[src/rtl/operand_latch_bank.sv]
// Operand capture stage between the register-file read ports and the ALU: CHANNELS
// independent operand latches, each with a valid flag, consume handshake, writeback
// forwarding, flush and a sticky overrun flag.
// Latency: 1 clock from an accepted load to operand_out/operand_valid.
// Backpressure: ready[ch] = !operand_valid[ch] | consume[ch]. A load into a full channel
//   is dropped (the old operand is kept) and sets overrun[ch].
// Ports:
//   clock, reset             rising-edge clock; asynchronous active-high reset
//   run                      global enable (flush and clr_overrun act regardless)
//   load, src_addr, operand_in   per-channel capture request, source register, read data
//   wb_valid, wb_addr, wb_data   writeback in flight, forwarded into same-cycle captures
//   consume, flush, clr_overrun  ALU take, discard all pending, clear sticky overrun
//   operand_out, operand_valid, all_valid, ready, overrun   registered state / handshake
module operand_latch_bank #(
  parameter int WIDTH    = 8,
  parameter int CHANNELS = 2,
  parameter int ADDR_W   = 2
) (
  input  logic                       clock,
  input  logic                       reset,
  input  logic                       run,
  input  logic [CHANNELS-1:0]        load,
  input  logic [CHANNELS*ADDR_W-1:0] src_addr,
  input  logic [CHANNELS*WIDTH-1:0]  operand_in,
  input  logic                       wb_valid,
  input  logic [ADDR_W-1:0]          wb_addr,
  input  logic [WIDTH-1:0]           wb_data,
  input  logic [CHANNELS-1:0]        consume,
  input  logic                       flush,
  input  logic                       clr_overrun,
  output logic [CHANNELS*WIDTH-1:0]  operand_out,
  output logic [CHANNELS-1:0]        operand_valid,
  output logic                       all_valid,
  output logic [CHANNELS-1:0]        ready,
  output logic [CHANNELS-1:0]        overrun
);

  logic [CHANNELS*WIDTH-1:0] operand_q, operand_d;
  logic [CHANNELS-1:0]       valid_q, valid_d;
  logic [CHANNELS-1:0]       overrun_q, overrun_d;

  always_comb begin
    operand_d = operand_q;
    valid_d   = valid_q;
    overrun_d = overrun_q;
    ready     = '0;
    for (int ch = 0; ch < CHANNELS; ch++) begin
      logic             capture;
      logic             drop;
      logic [WIDTH-1:0] cap_val;
      // A consume in the same cycle frees the slot, allowing back-to-back loads.
      ready[ch] = !valid_q[ch] || consume[ch];
      capture   = run && load[ch] && ready[ch] && !flush;
      drop      = run && load[ch] && !ready[ch] && !flush;
      // Writeback forwarding: the register file read returns stale data when the
      // same register is being written this cycle.
      if (wb_valid && (wb_addr == src_addr[ch*ADDR_W +: ADDR_W]))
        cap_val = wb_data;
      else
        cap_val = operand_in[ch*WIDTH +: WIDTH];

      if (flush) begin
        valid_d[ch] = 1'b0;
      end else if (capture) begin
        valid_d[ch]                    = 1'b1;
        operand_d[ch*WIDTH +: WIDTH]   = cap_val;
      end else if (run && consume[ch] && valid_q[ch]) begin
        valid_d[ch] = 1'b0;
      end

      // A new overrun event beats a simultaneous clear.
      if (drop)
        overrun_d[ch] = 1'b1;
      else if (clr_overrun)
        overrun_d[ch] = 1'b0;
    end
  end

  always_ff @(posedge clock or posedge reset) begin
    if (reset) begin
      operand_q <= '0;
      valid_q   <= '0;
      overrun_q <= '0;
    end else begin
      operand_q <= operand_d;
      valid_q   <= valid_d;
      overrun_q <= overrun_d;
    end
  end

  assign operand_out   = operand_q;
  assign operand_valid = valid_q;
  assign overrun       = overrun_q;
  assign all_valid     = &valid_q;

endmodule

[config.mk]
export PLATFORM = ihp-sg13g2
export DESIGN_NAME = operand_latch_bank
export DESIGN_NICKNAME = d
export VERILOG_FILES = /design/src/rtl/operand_latch_bank.sv
export SDC_FILE = /design/constraint.sdc
export NUM_CORES = 1
export LEC_CHECK = 0
export BUFFER_PORTS_ARGS = -buffer_cell sg13g2_buf_2
export CORE_AREA = 20 20 83 86
export CTS_BUF_LIST = sg13g2_buf_8
export DETAILED_ROUTE_END_ITERATION = 6
export DIE_AREA = 0 0 103 106
export MAX_ROUTING_LAYER = Metal4
export PLACE_DENSITY_LB_ADDON = 0.15
export SYNTH_ARGS = -nofsm -noshare
export SYNTH_HDL_FRONTEND = slang
export SYNTH_SLANG_ARGS = --single-unit
[constraint.sdc]
create_clock -name clock -period 2.4 [get_ports clock]
set_clock_uncertainty 0.15 [all_clocks]
set_input_delay 0 -clock clock [delete_from_list [all_inputs] [get_ports clock]]
set_output_delay 0 -clock clock [all_outputs]
set_load 0.01 [all_outputs]
[ihp-sg13g2_excerpts/config.mk]
# Some lines of ihp-sg13g2/config.mk
# The design's config.mk overrides what is set with ?=.
export DONT_USE_CELLS += \
sg13g2_lgcp_1 \
sg13g2_sighold \
sg13g2_slgcp_1 \
sg13g2_dfrbp_2
export CORE_MARGIN ?= 17.5
export PLACE_DENSITY ?= 0.65
export MIN_ROUTING_LAYER    ?= Metal2
export MAX_ROUTING_LAYER    ?= Metal5
[ihp-sg13g2_excerpts/tech.lef]
# Some lines of ihp-sg13g2/lef/sg13g2_tech.lef
LAYER Metal2
  TYPE ROUTING ;
  DIRECTION VERTICAL ;
  PITCH 0.48 ;
  WIDTH 0.20 ;
END Metal2
LAYER Metal3
  TYPE ROUTING ;
  DIRECTION HORIZONTAL ;
  PITCH 0.42 ;
  WIDTH 0.20 ;
END Metal3
LAYER Metal4
  TYPE ROUTING ;
  DIRECTION VERTICAL ;
  PITCH 0.48 ;
  WIDTH 0.20 ;
END Metal4
LAYER Metal5
  TYPE ROUTING ;
  DIRECTION HORIZONTAL ;
  PITCH 0.42 ;
  WIDTH 0.20 ;
END Metal5
# Some lines of ihp-sg13g2/lef/sg13g2_stdcell.lef
SITE CoreSite
  CLASS CORE ;
  SIZE 0.48 BY 3.78 ;
END CoreSite
[ihp-sg13g2_excerpts/setRC.tcl]
# Some lines of ihp-sg13g2/setRC.tcl
# kohm/um and pF/um, for estimates until the routed wires are extracted.
set_layer_rc -layer Metal2 -resistance 2.53519E-03 -capacitance 1.69121E-04
set_layer_rc -layer Metal3 -resistance 1.54329E-03 -capacitance 1.82832E-04
set_layer_rc -layer Metal4 -resistance 6.31424E-04 -capacitance 1.66454E-04
set_layer_rc -layer Metal5 -resistance 6.84051E-04 -capacitance 8.57431E-05
set_wire_rc -signal -resistance 2.07259E-03 -capacitance 1.73072E-04
set_wire_rc -clock -resistance 2.48603E-03 -capacitance 1.44812E-04
[ihp-sg13g2_excerpts/cells.lib]
/* Parts of the Liberty data used for synthesis and timing (excerpt, values as in the source). It
   holds, for a selection of cell families, the type with the most total area after synthesis (run
   1). It also covers part of the worst setup path after synthesis (run 1). Some of that path's arcs
   have their delay table, in full. Where several tables fit an arc's edges, the slowest sets its
   delay; tables that set no delay on this path are left out. Other cells, attributes and tables are
   omitted. */
/* ihp-sg13g2/lib/sg13g2_stdcell_typ_1p20V_25C.lib */
library (sg13g2_stdcell_typ_1p20V_25C) {
  delay_model : table_lookup;
  capacitive_load_unit (1,pf);
  leakage_power_unit : "1pW";
  time_unit : "1ns";
  voltage_unit : "1V";
  nom_temperature : 25;
  nom_voltage : 1.2;
  operating_conditions (sg13g2_stdcell_typ_1p20V_25C) {
    process : 1;
    temperature : 25;
    voltage : 1.2;
  }
  lu_table_template (TIMING_DELAY_7x7ds1) {
    variable_1 : input_net_transition;
    variable_2 : total_output_net_capacitance;
  }
  cell (sg13g2_dfrbpq_1) {
    area : 48.9888;
    cell_leakage_power : 510.516;
    pin (Q) {
      direction : "output";
      function : "IQ";
      max_capacitance : 0.3;
      timing () {
        related_pin : "CLK";
        timing_sense : non_unate;
        timing_type : rising_edge;
        cell_rise (TIMING_DELAY_7x7ds1) {
          index_1 ("0.0186, 0.0966, 0.174, 0.3294, 0.6408, 1.263, 2.5074");
          index_2 ("0.001, 0.0234, 0.039, 0.0648, 0.108, 0.18, 0.3");
          values ( \
            "0.156312, 0.221556, 0.264872, 0.336742, 0.456284, 0.655461, 0.98727", \
            "0.193883, 0.259702, 0.303134, 0.374646, 0.494267, 0.693571, 1.02603", \
            "0.219552, 0.28525, 0.328671, 0.400172, 0.519756, 0.718981, 1.05283", \
            "0.258003, 0.323679, 0.367198, 0.438686, 0.558207, 0.75734, 1.0894", \
            "0.313349, 0.378983, 0.422406, 0.494019, 0.613563, 0.812697, 1.14462", \
            "0.389671, 0.455303, 0.498808, 0.570266, 0.689911, 0.889149, 1.22102", \
            "0.492522, 0.55849, 0.601935, 0.673454, 0.793027, 0.992345, 1.32417" \
          );
        }
      }
    }
    pin (CLK) {
      direction : "input";
      capacitance : 0.00276968;
    }
    pin (D) {
      direction : "input";
      capacitance : 0.00141962;
    }
    pin (RESET_B) {
      direction : "input";
      capacitance : 0.00508666;
    }
    ff (IQ,IQN) {
      clear : "RESET_B'";
      clocked_on : "CLK";
      next_state : "D";
    }
  }
  cell (sg13g2_mux2_1) {
    area : 18.144;
    cell_leakage_power : 246.339;
    pin (X) {
      direction : "output";
      function : "(!S*A0)+(S*A1)";
      max_capacitance : 0.3;
      timing () {
        related_pin : "S";
        timing_sense : negative_unate;
        timing_type : combinational;
        when : "(A0 * !A1)";
        cell_fall (TIMING_DELAY_7x7ds1) {
          index_1 ("0.0186, 0.0966, 0.174, 0.3294, 0.6408, 1.263, 2.5074");
          index_2 ("0.001, 0.0234, 0.039, 0.0648, 0.108, 0.18, 0.3");
          values ( \
            "0.138607, 0.204684, 0.240811, 0.299048, 0.395457, 0.555442, 0.821987", \
            "0.171992, 0.237997, 0.274246, 0.332492, 0.428918, 0.58914, 0.855724", \
            "0.193266, 0.259153, 0.295551, 0.353757, 0.450214, 0.610351, 0.876965", \
            "0.223782, 0.289763, 0.326061, 0.384371, 0.480781, 0.640974, 0.90745", \
            "0.268417, 0.334422, 0.370815, 0.429111, 0.525507, 0.685743, 0.952196", \
            "0.330238, 0.396961, 0.433315, 0.491585, 0.588106, 0.748273, 1.01484", \
            "0.412935, 0.481315, 0.517845, 0.576458, 0.672935, 0.833431, 1.0999" \
          );
        }
      }
    }
    pin (A0) {
      direction : "input";
      capacitance : 0.00278055;
    }
    pin (A1) {
      direction : "input";
      capacitance : 0.00288461;
    }
    pin (S) {
      direction : "input";
      capacitance : 0.00505031;
    }
  }
  cell (sg13g2_nand2b_1) {
    area : 9.072;
    pin (Y) {
      direction : "output";
      function : "!(!A_N*B)";
      max_capacitance : 0.3;
      timing () {
        related_pin : "B";
        timing_sense : negative_unate;
        timing_type : combinational;
        cell_fall (TIMING_DELAY_7x7ds1) {
          index_1 ("0.0186, 0.0966, 0.174, 0.3294, 0.6408, 1.263, 2.5074");
          index_2 ("0.001, 0.0234, 0.039, 0.0648, 0.108, 0.18, 0.3");
          values ( \
            "0.0378554, 0.132506, 0.196462, 0.302053, 0.478916, 0.773413, 1.26427", \
            "0.0611691, 0.167966, 0.232847, 0.338875, 0.515902, 0.81089, 1.30158", \
            "0.0754259, 0.198831, 0.266945, 0.37446, 0.551809, 0.846785, 1.33795", \
            "0.0940075, 0.24977, 0.326231, 0.441276, 0.622631, 0.918241, 1.40941", \
            "0.118875, 0.329258, 0.423382, 0.556032, 0.754215, 1.0608, 1.55492", \
            "0.15409, 0.447406, 0.570418, 0.737968, 0.97323, 1.31611, 1.83709", \
            "0.205912, 0.609021, 0.783527, 1.00924, 1.31097, 1.72908, 2.32408" \
          );
        }
      }
    }
    pin (A_N) {
      direction : "input";
      capacitance : 0.00224218;
    }
    pin (B) {
      direction : "input";
      capacitance : 0.00302537;
    }
  }
  cell (sg13g2_xnor2_1) {
    area : 14.5152;
    cell_leakage_power : 194.767;
    pin (Y) {
      direction : "output";
      function : "!(A^B)";
      max_capacitance : 0.3;
    }
    pin (A) {
      direction : "input";
      capacitance : 0.00562179;
    }
    pin (B) {
      direction : "input";
      capacitance : 0.00508831;
    }
  }
}
---- The excerpt's cells in the synthesized netlist (run 1) ----
instances and area
  cell type         number  area (um^2)
  dfrbpq_1          20      979.8
  mux2_1            32      580.6
  xnor2_1           4       58.1
  nand2b_1          4       36.3
  other types (10)  21      194.1
  all cells         81      1848.8

---- Worst setup path after synthesis (run 1), arc by arc ----
No wires, ideal clock.
start of the path
  kind .................................... reg-to-reg
  launch clock arrival .................... 0.0000 ns
arc by arc
  cell type  arc     edges       input transition (ns)  fanout  output load (pF)  arc delay (ns)
  dfrbpq_1   CLK->Q  rise->rise  0.0000                 4       0.0188            0.1991
  nand2b_1   B->Y    rise->fall  0.0855                 3       0.0161            0.1289
  nand3_1    C->Y    fall->rise  0.1086                 1       0.0027            0.0704
  buf_2      A->X    rise->rise  0.0484                 8       0.0408            0.1316
  mux2_1     S->X    rise->fall  0.0927                 1       0.0014            0.1716
at the end point
  arrival time ............................ 0.7017 ns
  data required time ...................... 2.1281 ns
  slack ................................... 1.4264 ns

==> results.py, run 1 <==
metrics = {
    "grt": {
        "grt_use_metal2": 0.1807,
        "use_metal3": 0.09612,
        "antenna_found_initial": 0,
        "grt_pass1_vias": 1057,
        "grt_use_total": 0.09353,
        "grt_pass1_wl_um": 7495,
        "grt_max_degree": 9,
        "grt_use_metal4": 0.002759,
        "grt_overflow": 0,
        "top_usage_layer": "Metal2",
    },
    "setup_path": {
        "crit_type": "input pin to flop",
        "cp_slowest_cell": "nand3_1",
        "endpoint": "operand_out[2]",
        "path_cells": "buf_2 > xnor2_1 > nand3_1 > mux2_1 > dlygate4sd3_1 > mux2_1",
        "crit_start": "wb_addr[1]",
        "end_kind": "flop",
        "crit_buf_inv": 2,
        "path_common_cell": "mux2_1",
        "max_stage_delay_ps": 450,
        "cp.required_ps": 2270,
        "path_depth": 6,
        "timing.rr.end": "operand_out[2]",
        "worst-r2r-setup-slack_ps": 1170,
        "r2r_start": "operand_valid[0]",
        "path_max_fanout": 8,
        "path_delay_family": "buffers and inverters",
        "reg2reg_depth": 3,
        "startpoint_type": "input pin",
        "cp.arrival_ps": 1320,
    },
    "routing": {
        "drt_first_pass_iters": 4,
        "wirelength_um": 4937,
        "route.detailed.drc": 0,
        "via_per_inst": 5.316,
        "wire_per_inst_um": 28.87,
        "ant_nets": 0,
        "num_vias": 909,
        "drt_iter0_drc": 65,
    },
    "yosys": {
        "synth.distinct_cells": 14,
        "ys_seq_area_frac": 0.5300,
        "syn_area_per_cell_um2": 22.83,
        "syn-cell-area_mm2": 0.001849,
        "synth.ff_latch_count": 20,
        "syn_inst": 81,
        "ys_warn_count": 1,
        "syn_nets": 121,
    },
    "clock_tree": {
        "clockBufferDepth": 2,
        "htree_levels": 2,
        "cts_root_buffer": "buf_8",
        "clock-sinks": 20,
        "cts_setup_buffers": 0,
        "path_clk_slew_ps": 30,
        "numCtsBuffers": 5,
        "ctsResizeCount": 0,
        "clk-insertion-delay-late_ps": 140,
        "cts_tree": "built",
    },
    "floorplan": {
        "die_area_mm2": 0.01092,
        "die_w_um": 103,
        "die_h_um": 106,
        "start_util": 0.4899,
        "pin_count": 63,
        "rows": 16,
        "core_mm2": 0.003774,
        "tap_cells": 0,
    },
    "sta": {
        "slew_violations": 0,
        "fin_crit_sh": 0.6064,
        "fmax_mhz": 687.1,
        "final_hold_viol_count": 0,
        "setup_tns_ps": 0,
        "slew_headroom": 0.7896,
        "tightest_slew_ps": 527.6,
        "finalCriticalPeriod_ps": 1455,
        "drv_fanout": 0,
        "rsz0062_at_grt": "no",
        "setup_viol": 0,
    },
    "pwr": {
        "p_per_area_mw_per_mm2": 337.7,
        "power_uw": 980.9,
        "irDropWorstVdd_mv": 2.134,
        "p_leak_nw": 82.67,
    },
    "finish": {
        "multi_input_comb_area_um2": 816.5,
        "antennaDiodeCount": 0,
        "final_cell_mix": "62 x buf_2, 32 x mux2_1, 25 x dlygate4sd3_1",
        "regArea_um2": 979.8,
        "layout.nets": 213,
        "drive_gt1_frac": 0.3977,
        "n_fill_cell": 158,
        "syn2layout_area_growth_pct": 57.11,
        "final_util": 0.7697,
        "layout_commonest_cell": "buf_2",
    },
    "min_path": {
        "holdCritPathClass": "input pin to flop",
    },
    "placement": {
        "gp_congestion": 0.7075,
        "port_buffers": 62,
        "dp_hpwl_um": 3792,
    },
    "job": {
        "maxCapViolCount": 0,
    },
    "status": {
        "status": "completed",
    },
}
[cell families after synthesis]
family / Yosys count / share of synthesized area
simple gates: 16 / 0.07459
flops: 20 / 0.5300
compound gates: 4 / 0.02155
xor+xnor: 4 / 0.03140
mux: 32 / 0.3140
buf+inv: 5 / 0.02846
[synth_stat cells]
cell / n / area, µm²
mux2_1: 32 / 580.6
dfrbpq_1: 20 / 979.8
nand2_1: 4 / 29.03
nand2b_1: 4 / 36.29
nand3_1: 4 / 36.29
xnor2_1: 4 / 58.06
a22oi_1: 2 / 21.70
buf_2: 2 / 18.14
buf_4: 2 / 29.03
nor2_1: 2 / 14.52
o21ai_1: 2 / 18.14
and2_1: 1 / 9.072
inv_1: 1 / 5.443
nor2b_2: 1 / 12.70
[sequential cells by signal (all words and copies together) (netlist names)]
| name | cells |
|---|---|
| operand_out | 16 |
| overrun | 2 |
| operand_valid | 2 |
[where the power goes]
part | switching [mW] | total [mW] | internal [mW]
clock network | 0.0834 | 0.237 | 0.153
logic | 0.0689 | 0.191 | 0.122
registers | 0.0227 | 0.553 | 0.530
[stage by stage]
stage	cell area (µm²)	setup WS, ps	std cells	hold WS [ps]
final	2905	944.5	171	5.479
after global routing	2905	859.3	171	11.61
after CTS	2905	930.5	171	0.9085
after detailed placement	2379	1140	141	-4.486
after global placement	2379	1189	141	-10.10
after floorplan	1849	1426	81	-94.15
[metal layers]
layer   vias up  wire (µm)
Metal4        0        134
Metal5        -          0
Metal2      413       2765
Metal3       13       2037
Metal1      483          -
[cell type report]
| cell class | instances | area share |
|---|---|---|
| flip-flops and latches | 20 | 0.3373 |
| multi-input cells | 56 | 0.2811 |
| clock buffers | 5 | 0.04060 |
| repair buffers | 89 | 0.3392 |
| inverters | 1 | 0.001874 |
[timing repair]
action                                  CTS  global route
hold endpoints to repair                 19             0
hold buffers                             25             0
endpoints found under the setup margin    0             0
[worst register-to-register path: cells and delay by family, from the launching register on]
family,cells,stage delay [ps]
flip-flops,1,200
AND/OR/NAND/NOR,2,530
multiplexers,1,230
[how the worst min path moves through the flow]
stage,to,start,slack [ps],cells past startpoint
6_report,operand_out[11],wb_data[3],5,3
2_1_floorplan,operand_valid[0],flush,-90,1
5_1_grt,operand_out[11],wb_data[3],10,3
4_1_cts,operand_out[11],wb_data[3],0.9,3
3_3_place_gp,operand_valid[1],flush,-10,2
3_5_place_dp,operand_valid[1],flush,-4,2
Note: power is estimated with default switching activity, not from simulation.
==> inputs of run 2 (changes only) <==
ABC_AREA = 1   (was unset)
CORE_AREA = unset   (was 20 20 83 86)
CORE_MARGIN = 20   (was unset)
CORE_UTILIZATION = 44   (was unset)
DIE_AREA = unset   (was 0 0 103 106)
clock period = 1.24 ns   (was 2.4 ns; I/O delays follow)
==> results.py, run 2 <==
metrics = {
    "placement": {
        "gp_congestion": 0.7335,
        "dp.cells": 242,
        "dp_hpwl_um": 4682,
        "port_buffers": 62,
    },
    "finish": {
        "antennaDiodeCount": 0,
        "final_cells": 273,
        "syn2layout_area_growth_pct": 54.12,
        "drive_gt1_frac": 0.3077,
        "largest_reg_flops": 16,
        "layout_commonest_cell": "buf_2",
        "n_fill_cell": 228,
        "layout.nets": 315,
        "final_util": 0.7428,
        "final_cell_mix": "64 x buf_2, 59 x nand2_1, 36 x nand3_1",
    },
    "setup_path": {
        "cp.required_ps": 1110,
        "cp_slowest_cell": "dlygate4sd3_1",
        "end_kind": "flop",
        "path_cells": "dlygate4sd3_1 > buf_2 > inv_2 > nor4_2 > buf_2 > nand3_1 > nand2_1",
        "path_delay_family": "buffers and inverters",
        "cp.arrival_ps": 1040,
        "crit_type": "input pin to flop",
        "crit_buf_inv": 4,
        "path_max_fanout": 8,
        "path_common_cell": "buf_2",
        "startpoint_type": "input pin",
        "max_stage_delay_ps": 340,
    },
    "routing": {
        "drt_iter0_drc": 44,
        "num_vias": 1366,
        "via_per_inst": 5.004,
        "ant_nets": 0,
        "wl_metal3_um": 2565,
        "drt_first_pass_iters": 4,
        "dr_wl_metal4_um": 146,
        "wirelength_um": 5918,
        "route.detailed.drc": 0,
        "drt-metal2-wl_um": 3206,
        "wire_per_inst_um": 21.68,
    },
    "clock_tree": {
        "cts_root_buffer": "buf_8",
        "path_clk_slew_ps": 30,
        "numCtsBuffers": 5,
        "clock-sinks": 20,
        "cts_tree": "built",
        "clockBufferDepth": 2,
        "htree_levels": 2,
        "clk-insertion-delay-late_ps": 140,
    },
    "sta": {
        "slew_violations": 0,
        "finalCriticalPeriod_ps": 1167,
        "final_hold_viol_count": 0,
        "drv_fanout": 0,
        "slew_headroom": 0.8777,
        "fin_crit_sh": 0.9412,
        "rsz0062_at_grt": "no",
        "tightest_slew_ps": 306.7,
        "setup_viol": 0,
        "fmax_mhz": 856.8,
        "setup_tns_ps": 0,
    },
    "pwr": {
        "p_leak_nw": 93.98,
        "p_per_area_mw_per_mm2": 562.0,
        "irDropWorstVdd_mv": 6.387,
    },
    "yosys": {
        "yosysMostFrequentCell": "nand2_1",
        "synth.ff_latch_count": 20,
        "ys_top_cells_by_area": "dfrbpq_1 45%, nand2_1 20%, nand3_1 15%",
        "syn_inst": 170,
        "ys_seq_area_frac": 0.4545,
        "synth_common_cells": "59 x nand2_1, 36 x inv_1, 36 x nand3_1, 20 x dfrbpq_1, 3 x inv_4",
        "synth_top_area_share": 0.4545,
        "ys_warn_count": 1,
        "synth.distinct_cells": 14,
        "synth_top_cell_by_area": "dfrbpq_1",
        "syn_area_per_cell_um2": 12.68,
        "synth-main-ff-cell": "dfrbpq_1",
        "syn-cell-area_mm2": 0.002156,
        "syn_nets": 210,
    },
    "floorplan": {
        "pin_count": 63,
        "die_w_um": 110.0,
        "die_area_mm2": 0.01210,
        "tap_cells": 0,
        "rows": 17,
        "core_mm2": 0.004473,
        "die_h_um": 110.0,
        "start_util": 0.4819,
    },
    "grt": {
        "grt_pass1_vias": 1461,
        "grt_use_metal4": 0.003555,
        "top_usage_layer": "Metal2",
        "grt_use_total": 0.09587,
        "grt_use_metal2": 0.1714,
        "use_metal3": 0.1084,
        "grt_pass1_wl_um": 9136,
        "grt_overflow": 0,
        "antenna_found_initial": 0,
        "grt_max_degree": 9,
    },
    "min_path": {
        "holdCritPathClass": "input pin to asynchronous set/reset pin",
    },
    "job": {
        "maxCapViolCount": 0,
    },
    "status": {
        "status": "completed",
    },
}
## run 2: worst register-to-register path: cells and delay by family, from the launching register on
kind / cells / stage delay [ps]
buffers and inverters: 4 / 310
AND/OR/NAND/NOR: 4 / 340
flip-flops: 1 / 190
## run 2: power by group
| part | internal (mW) | switching [mW] | total (mW) |
|---|---|---|---|
| Combinational | 0.187 | 0.173 | 0.360 |
| Sequential | 1.01 | 0.0352 | 1.04 |
| Clock | 0.297 | 0.169 | 0.466 |
| Total | 1.49 | 0.377 | 1.87 |
## run 2: stage by stage
stage	total power, mW	setup WS [ps]	instance area, µm²	hold slack, ps
global placement	1.350	168.6	2791	-2.256
finish	1.867	72.88	3322	20.09
detailed placement	1.362	119.4	2791	3.084
CTS	1.873	18.18	3300	10.98
floorplan	1.187	219.3	2156	-76.18
global route	1.947	11.10	3322	30.51
## run 2: timing repair
| action | 4_1_cts | 5_1_grt |
|---|---|---|
| setup buffers | 0 | 2 |
| endpoints found under the hold margin | 20 | 0 |
| endpoints found under the setup margin | 0 | 14 |
| gates resized for setup | 0 | 6 |
| hold buffers | 24 | 0 |
## run 2: area by class of cell
class | count | area, µm² | area share
Sequential cell | 20 | 981.6 | 0.2955
Timing Repair Buffer | 98 | 1043 | 0.3140
Multi-Input combinational cell | 109 | 932.6 | 0.2807
Clock buffer | 5 | 117.9 | 0.03550
Inverter | 41 | 246.8 | 0.07428
## run 2: final timing paths
kind                                  startpoint          endpoint  slack (ps)  depth (start not counted)
worst min register to register    operand_out[4]    operand_out[4]         140                          2
worst min-delay path                       reset  operand_valid[0]          20                          2
min in group clock                    wb_data[1]    operand_out[1]          20                          5
max in group asynchronous                  reset   operand_out[12]         610                          3
worst max-delay path                         run   operand_out[13]          70                          7
worst max register to register  operand_valid[0]    operand_out[2]         140                          8
## run 2: logic make-up after synthesis
logic type | Yosys count | share of synthesized area
and+or+nand+nor | 105 | 0.4108
buffers and inverters | 41 | 0.1128
DFF | 20 | 0.4545
AOI/OAI and AO/OA | 2 | 0.008418
xor gates and xnor gates | 2 | 0.01347
## run 2: routing by layer
metal	share of wire	vias to the layer above
Metal3	0.43	19
Metal5	0	-
Metal1	-	746
Metal4	0.025	0
Metal2	0.54	601
==> inputs of run 3 (changes only) <==
BUFFER_PORTS_ARGS = -buffer_cell sg13g2_buf_4   (was -buffer_cell sg13g2_buf_2)
CORE_UTILIZATION = 43   (was 44)
CTS_BUF_LIST = unset   (was sg13g2_buf_8)
==> results.py, run 3 (synthesis gave the netlist of run 2 again) <==
metrics = {
    "status": {
        "status": "completed",
    },
    "setup_path": {
        "worst-r2r-setup-slack_ps": 70,
        "startpoint_type": "input pin",
        "crit_start": "flush",
        "timing.rr.end": "overrun[0]",
        "max_stage_delay_ps": 380,
        "path_cells": "dlygate4sd3_1 > buf_4 > inv_1 > nand4_1 > o21ai_1 > dlygate4sd3_1",
        "cp.required_ps": 1160,
        "reg2reg_depth": 5,
        "r2r_start": "operand_valid[0]",
        "endpoint": "overrun[0]",
        "path_max_fanout": 4,
        "cp.arrival_ps": 1100,
        "crit_type": "input pin to flop",
        "path_common_cell": "dlygate4sd3_1",
        "cp_slowest_cell": "dlygate4sd3_1",
        "end_kind": "flop",
    },
    "routing": {
        "ant_nets": 0,
        "route.detailed.drc": 0,
        "num_vias": 1418,
        "drt_first_pass_iters": 4,
        "via_per_inst": 5.028,
        "drt_iter0_drc": 67,
        "wire_per_inst_um": 22.76,
        "wirelength_um": 6418,
    },
    "clock_tree": {
        "clockBufferDepth": 2,
        "cts_setup_buffers": 0,
        "numCtsBuffers": 5,
        "cts_root_buffer": "buf_4",
        "htree_levels": 2,
        "cts_tree": "built",
        "path_clk_slew_ps": 40,
        "clock-sinks": 20,
        "clk-insertion-delay-late_ps": 180,
    },
    "finish": {
        "syn2layout_area_growth_pct": 75.42,
        "regArea_um2": 983.4,
        "antennaDiodeCount": 0,
        "n_fill_cell": 226,
        "final_cell_mix": "67 x buf_4, 59 x nand2_1, 36 x inv_1, 36 x nand3_1, 35 x dlygate4sd3_1",
        "largest_reg_flops": 16,
        "layout_commonest_cell": "buf_4",
        "layout.cell_area.non_filler_mm2": 0.003781,
        "drive_gt1_frac": 0.2943,
        "layout.nets": 324,
        "multi_input_comb_area_um2": 936.2,
    },
    "sta": {
        "drv_fanout": 0,
        "finalHoldWorstSlack_ps": 53.95,
        "fin_crit_sh": 0.9519,
        "fin_ws_ps": 59.61,
        "setup_viol": 0,
        "finalCriticalPeriod_ps": 1180,
        "slew_violations": 0,
        "slew_headroom": 0.9042,
        "rsz0062_at_grt": "yes",
        "tightest_slew_ps": 240.3,
        "fmax_mhz": 847.2,
        "final_hold_viol_count": 0,
        "setup_tns_ps": 0,
    },
    "floorplan": {
        "die_area_mm2": 0.01228,
        "start_util": 0.4490,
        "core_mm2": 0.004801,
        "tap_cells": 0,
        "pin_count": 63,
        "die_h_um": 110.8,
        "rows": 18,
        "die_w_um": 110.8,
    },
    "pwr": {
        "p_leak_nw": 97.30,
        "p_per_area_mw_per_mm2": 473.1,
        "power_mw": 1.789,
        "irDropWorstVdd_mv": 7.958,
    },
    "grt": {
        "grt_max_degree": 9,
        "grt_overflow": 0,
        "antenna_found_initial": 0,
        "grt_pass1_vias": 1482,
        "grt_pass1_wl_um": 9950,
        "grt_use_total": 0.1028,
    },
    "min_path": {
        "holdCritPathClass": "input pin to flop",
    },
    "placement": {
        "port_buffers": 62,
        "dpl_cell_area_mm2": 0.003128,
        "dp_hpwl_um": 4832,
        "place_ws_ps": 106.6,
        "gp_congestion": 0.6944,
    },
    "job": {
        "maxCapViolCount": 0,
    },
}
-- run 3: changes by cell type in the layout (fill, tap and decap cells not counted), sizes merged --
cell | before | now
buf | 79 | 77
dlygate4sd2 | 1 | 0
dlygate4sd3 | 23 | 35
-- run 3: what timing repair did --
action                                  CTS  global route
hold buffers                             35             1
endpoints found under the setup margin    0             6
resized for setup                         0             4
hold endpoints to repair                 24             1
-- run 3: worst min-delay path by stage --
stage	depth (start not counted)	slack, ps	to	startpoint
3_3_place_gp	2	6	overrun[0]	clr_overrun
6_report	6	50	operand_out[7]	wb_valid
4_1_cts	6	50	operand_out[7]	wb_valid
3_5_place_dp	2	7	overrun[0]	clr_overrun
5_1_grt	6	70	operand_out[11]	wb_valid
2_1_floorplan	1	-80	overrun[0]	clr_overrun
-- run 3: worst max-delay path: cells and delay by family --
| family | cells | cell delay, ps |
|---|---|---|
| buffers and inverters | 4 | 900 |
| AND/OR/NAND/NOR | 1 | 140 |
| AO/OA/AOI/OAI | 1 | 60 |
-- run 3: layout make-up --
type | count | area share
clock buffer | 5 | 0.01919
multi-input combinational | 109 | 0.2476
sequential | 20 | 0.2601
inverter | 41 | 0.06430
timing repair buffer | 107 | 0.4088
-- run 3: where the power goes --
| group | switching (mW) | internal [mW] |
|---|---|---|
| clock network | 0.135 | 0.148 |
| registers | 0.0424 | 1.00 |
| logic | 0.183 | 0.276 |
-- run 3: per-stage QoR --
step / utilization / std cells
after floorplan: - / 170
after global placement: 0.6516 / 242
after detailed placement: 0.6516 / 242
after CTS: 0.7857 / 282
after global routing: 0.7876 / 282
final: 0.7876 / 282
-- run 3: layer usage --
| metal | global-route usage | routed length, µm | vias up |
|---|---|---|---|
| Metal5 | - | 0 | - |
| Metal4 | 0 | 214 | 0 |
| Metal3 | 0.09589 | 2492 | 35 |
| Metal2 | 0.2150 | 3711 | 620 |
| Metal1 | - | - | 763 |
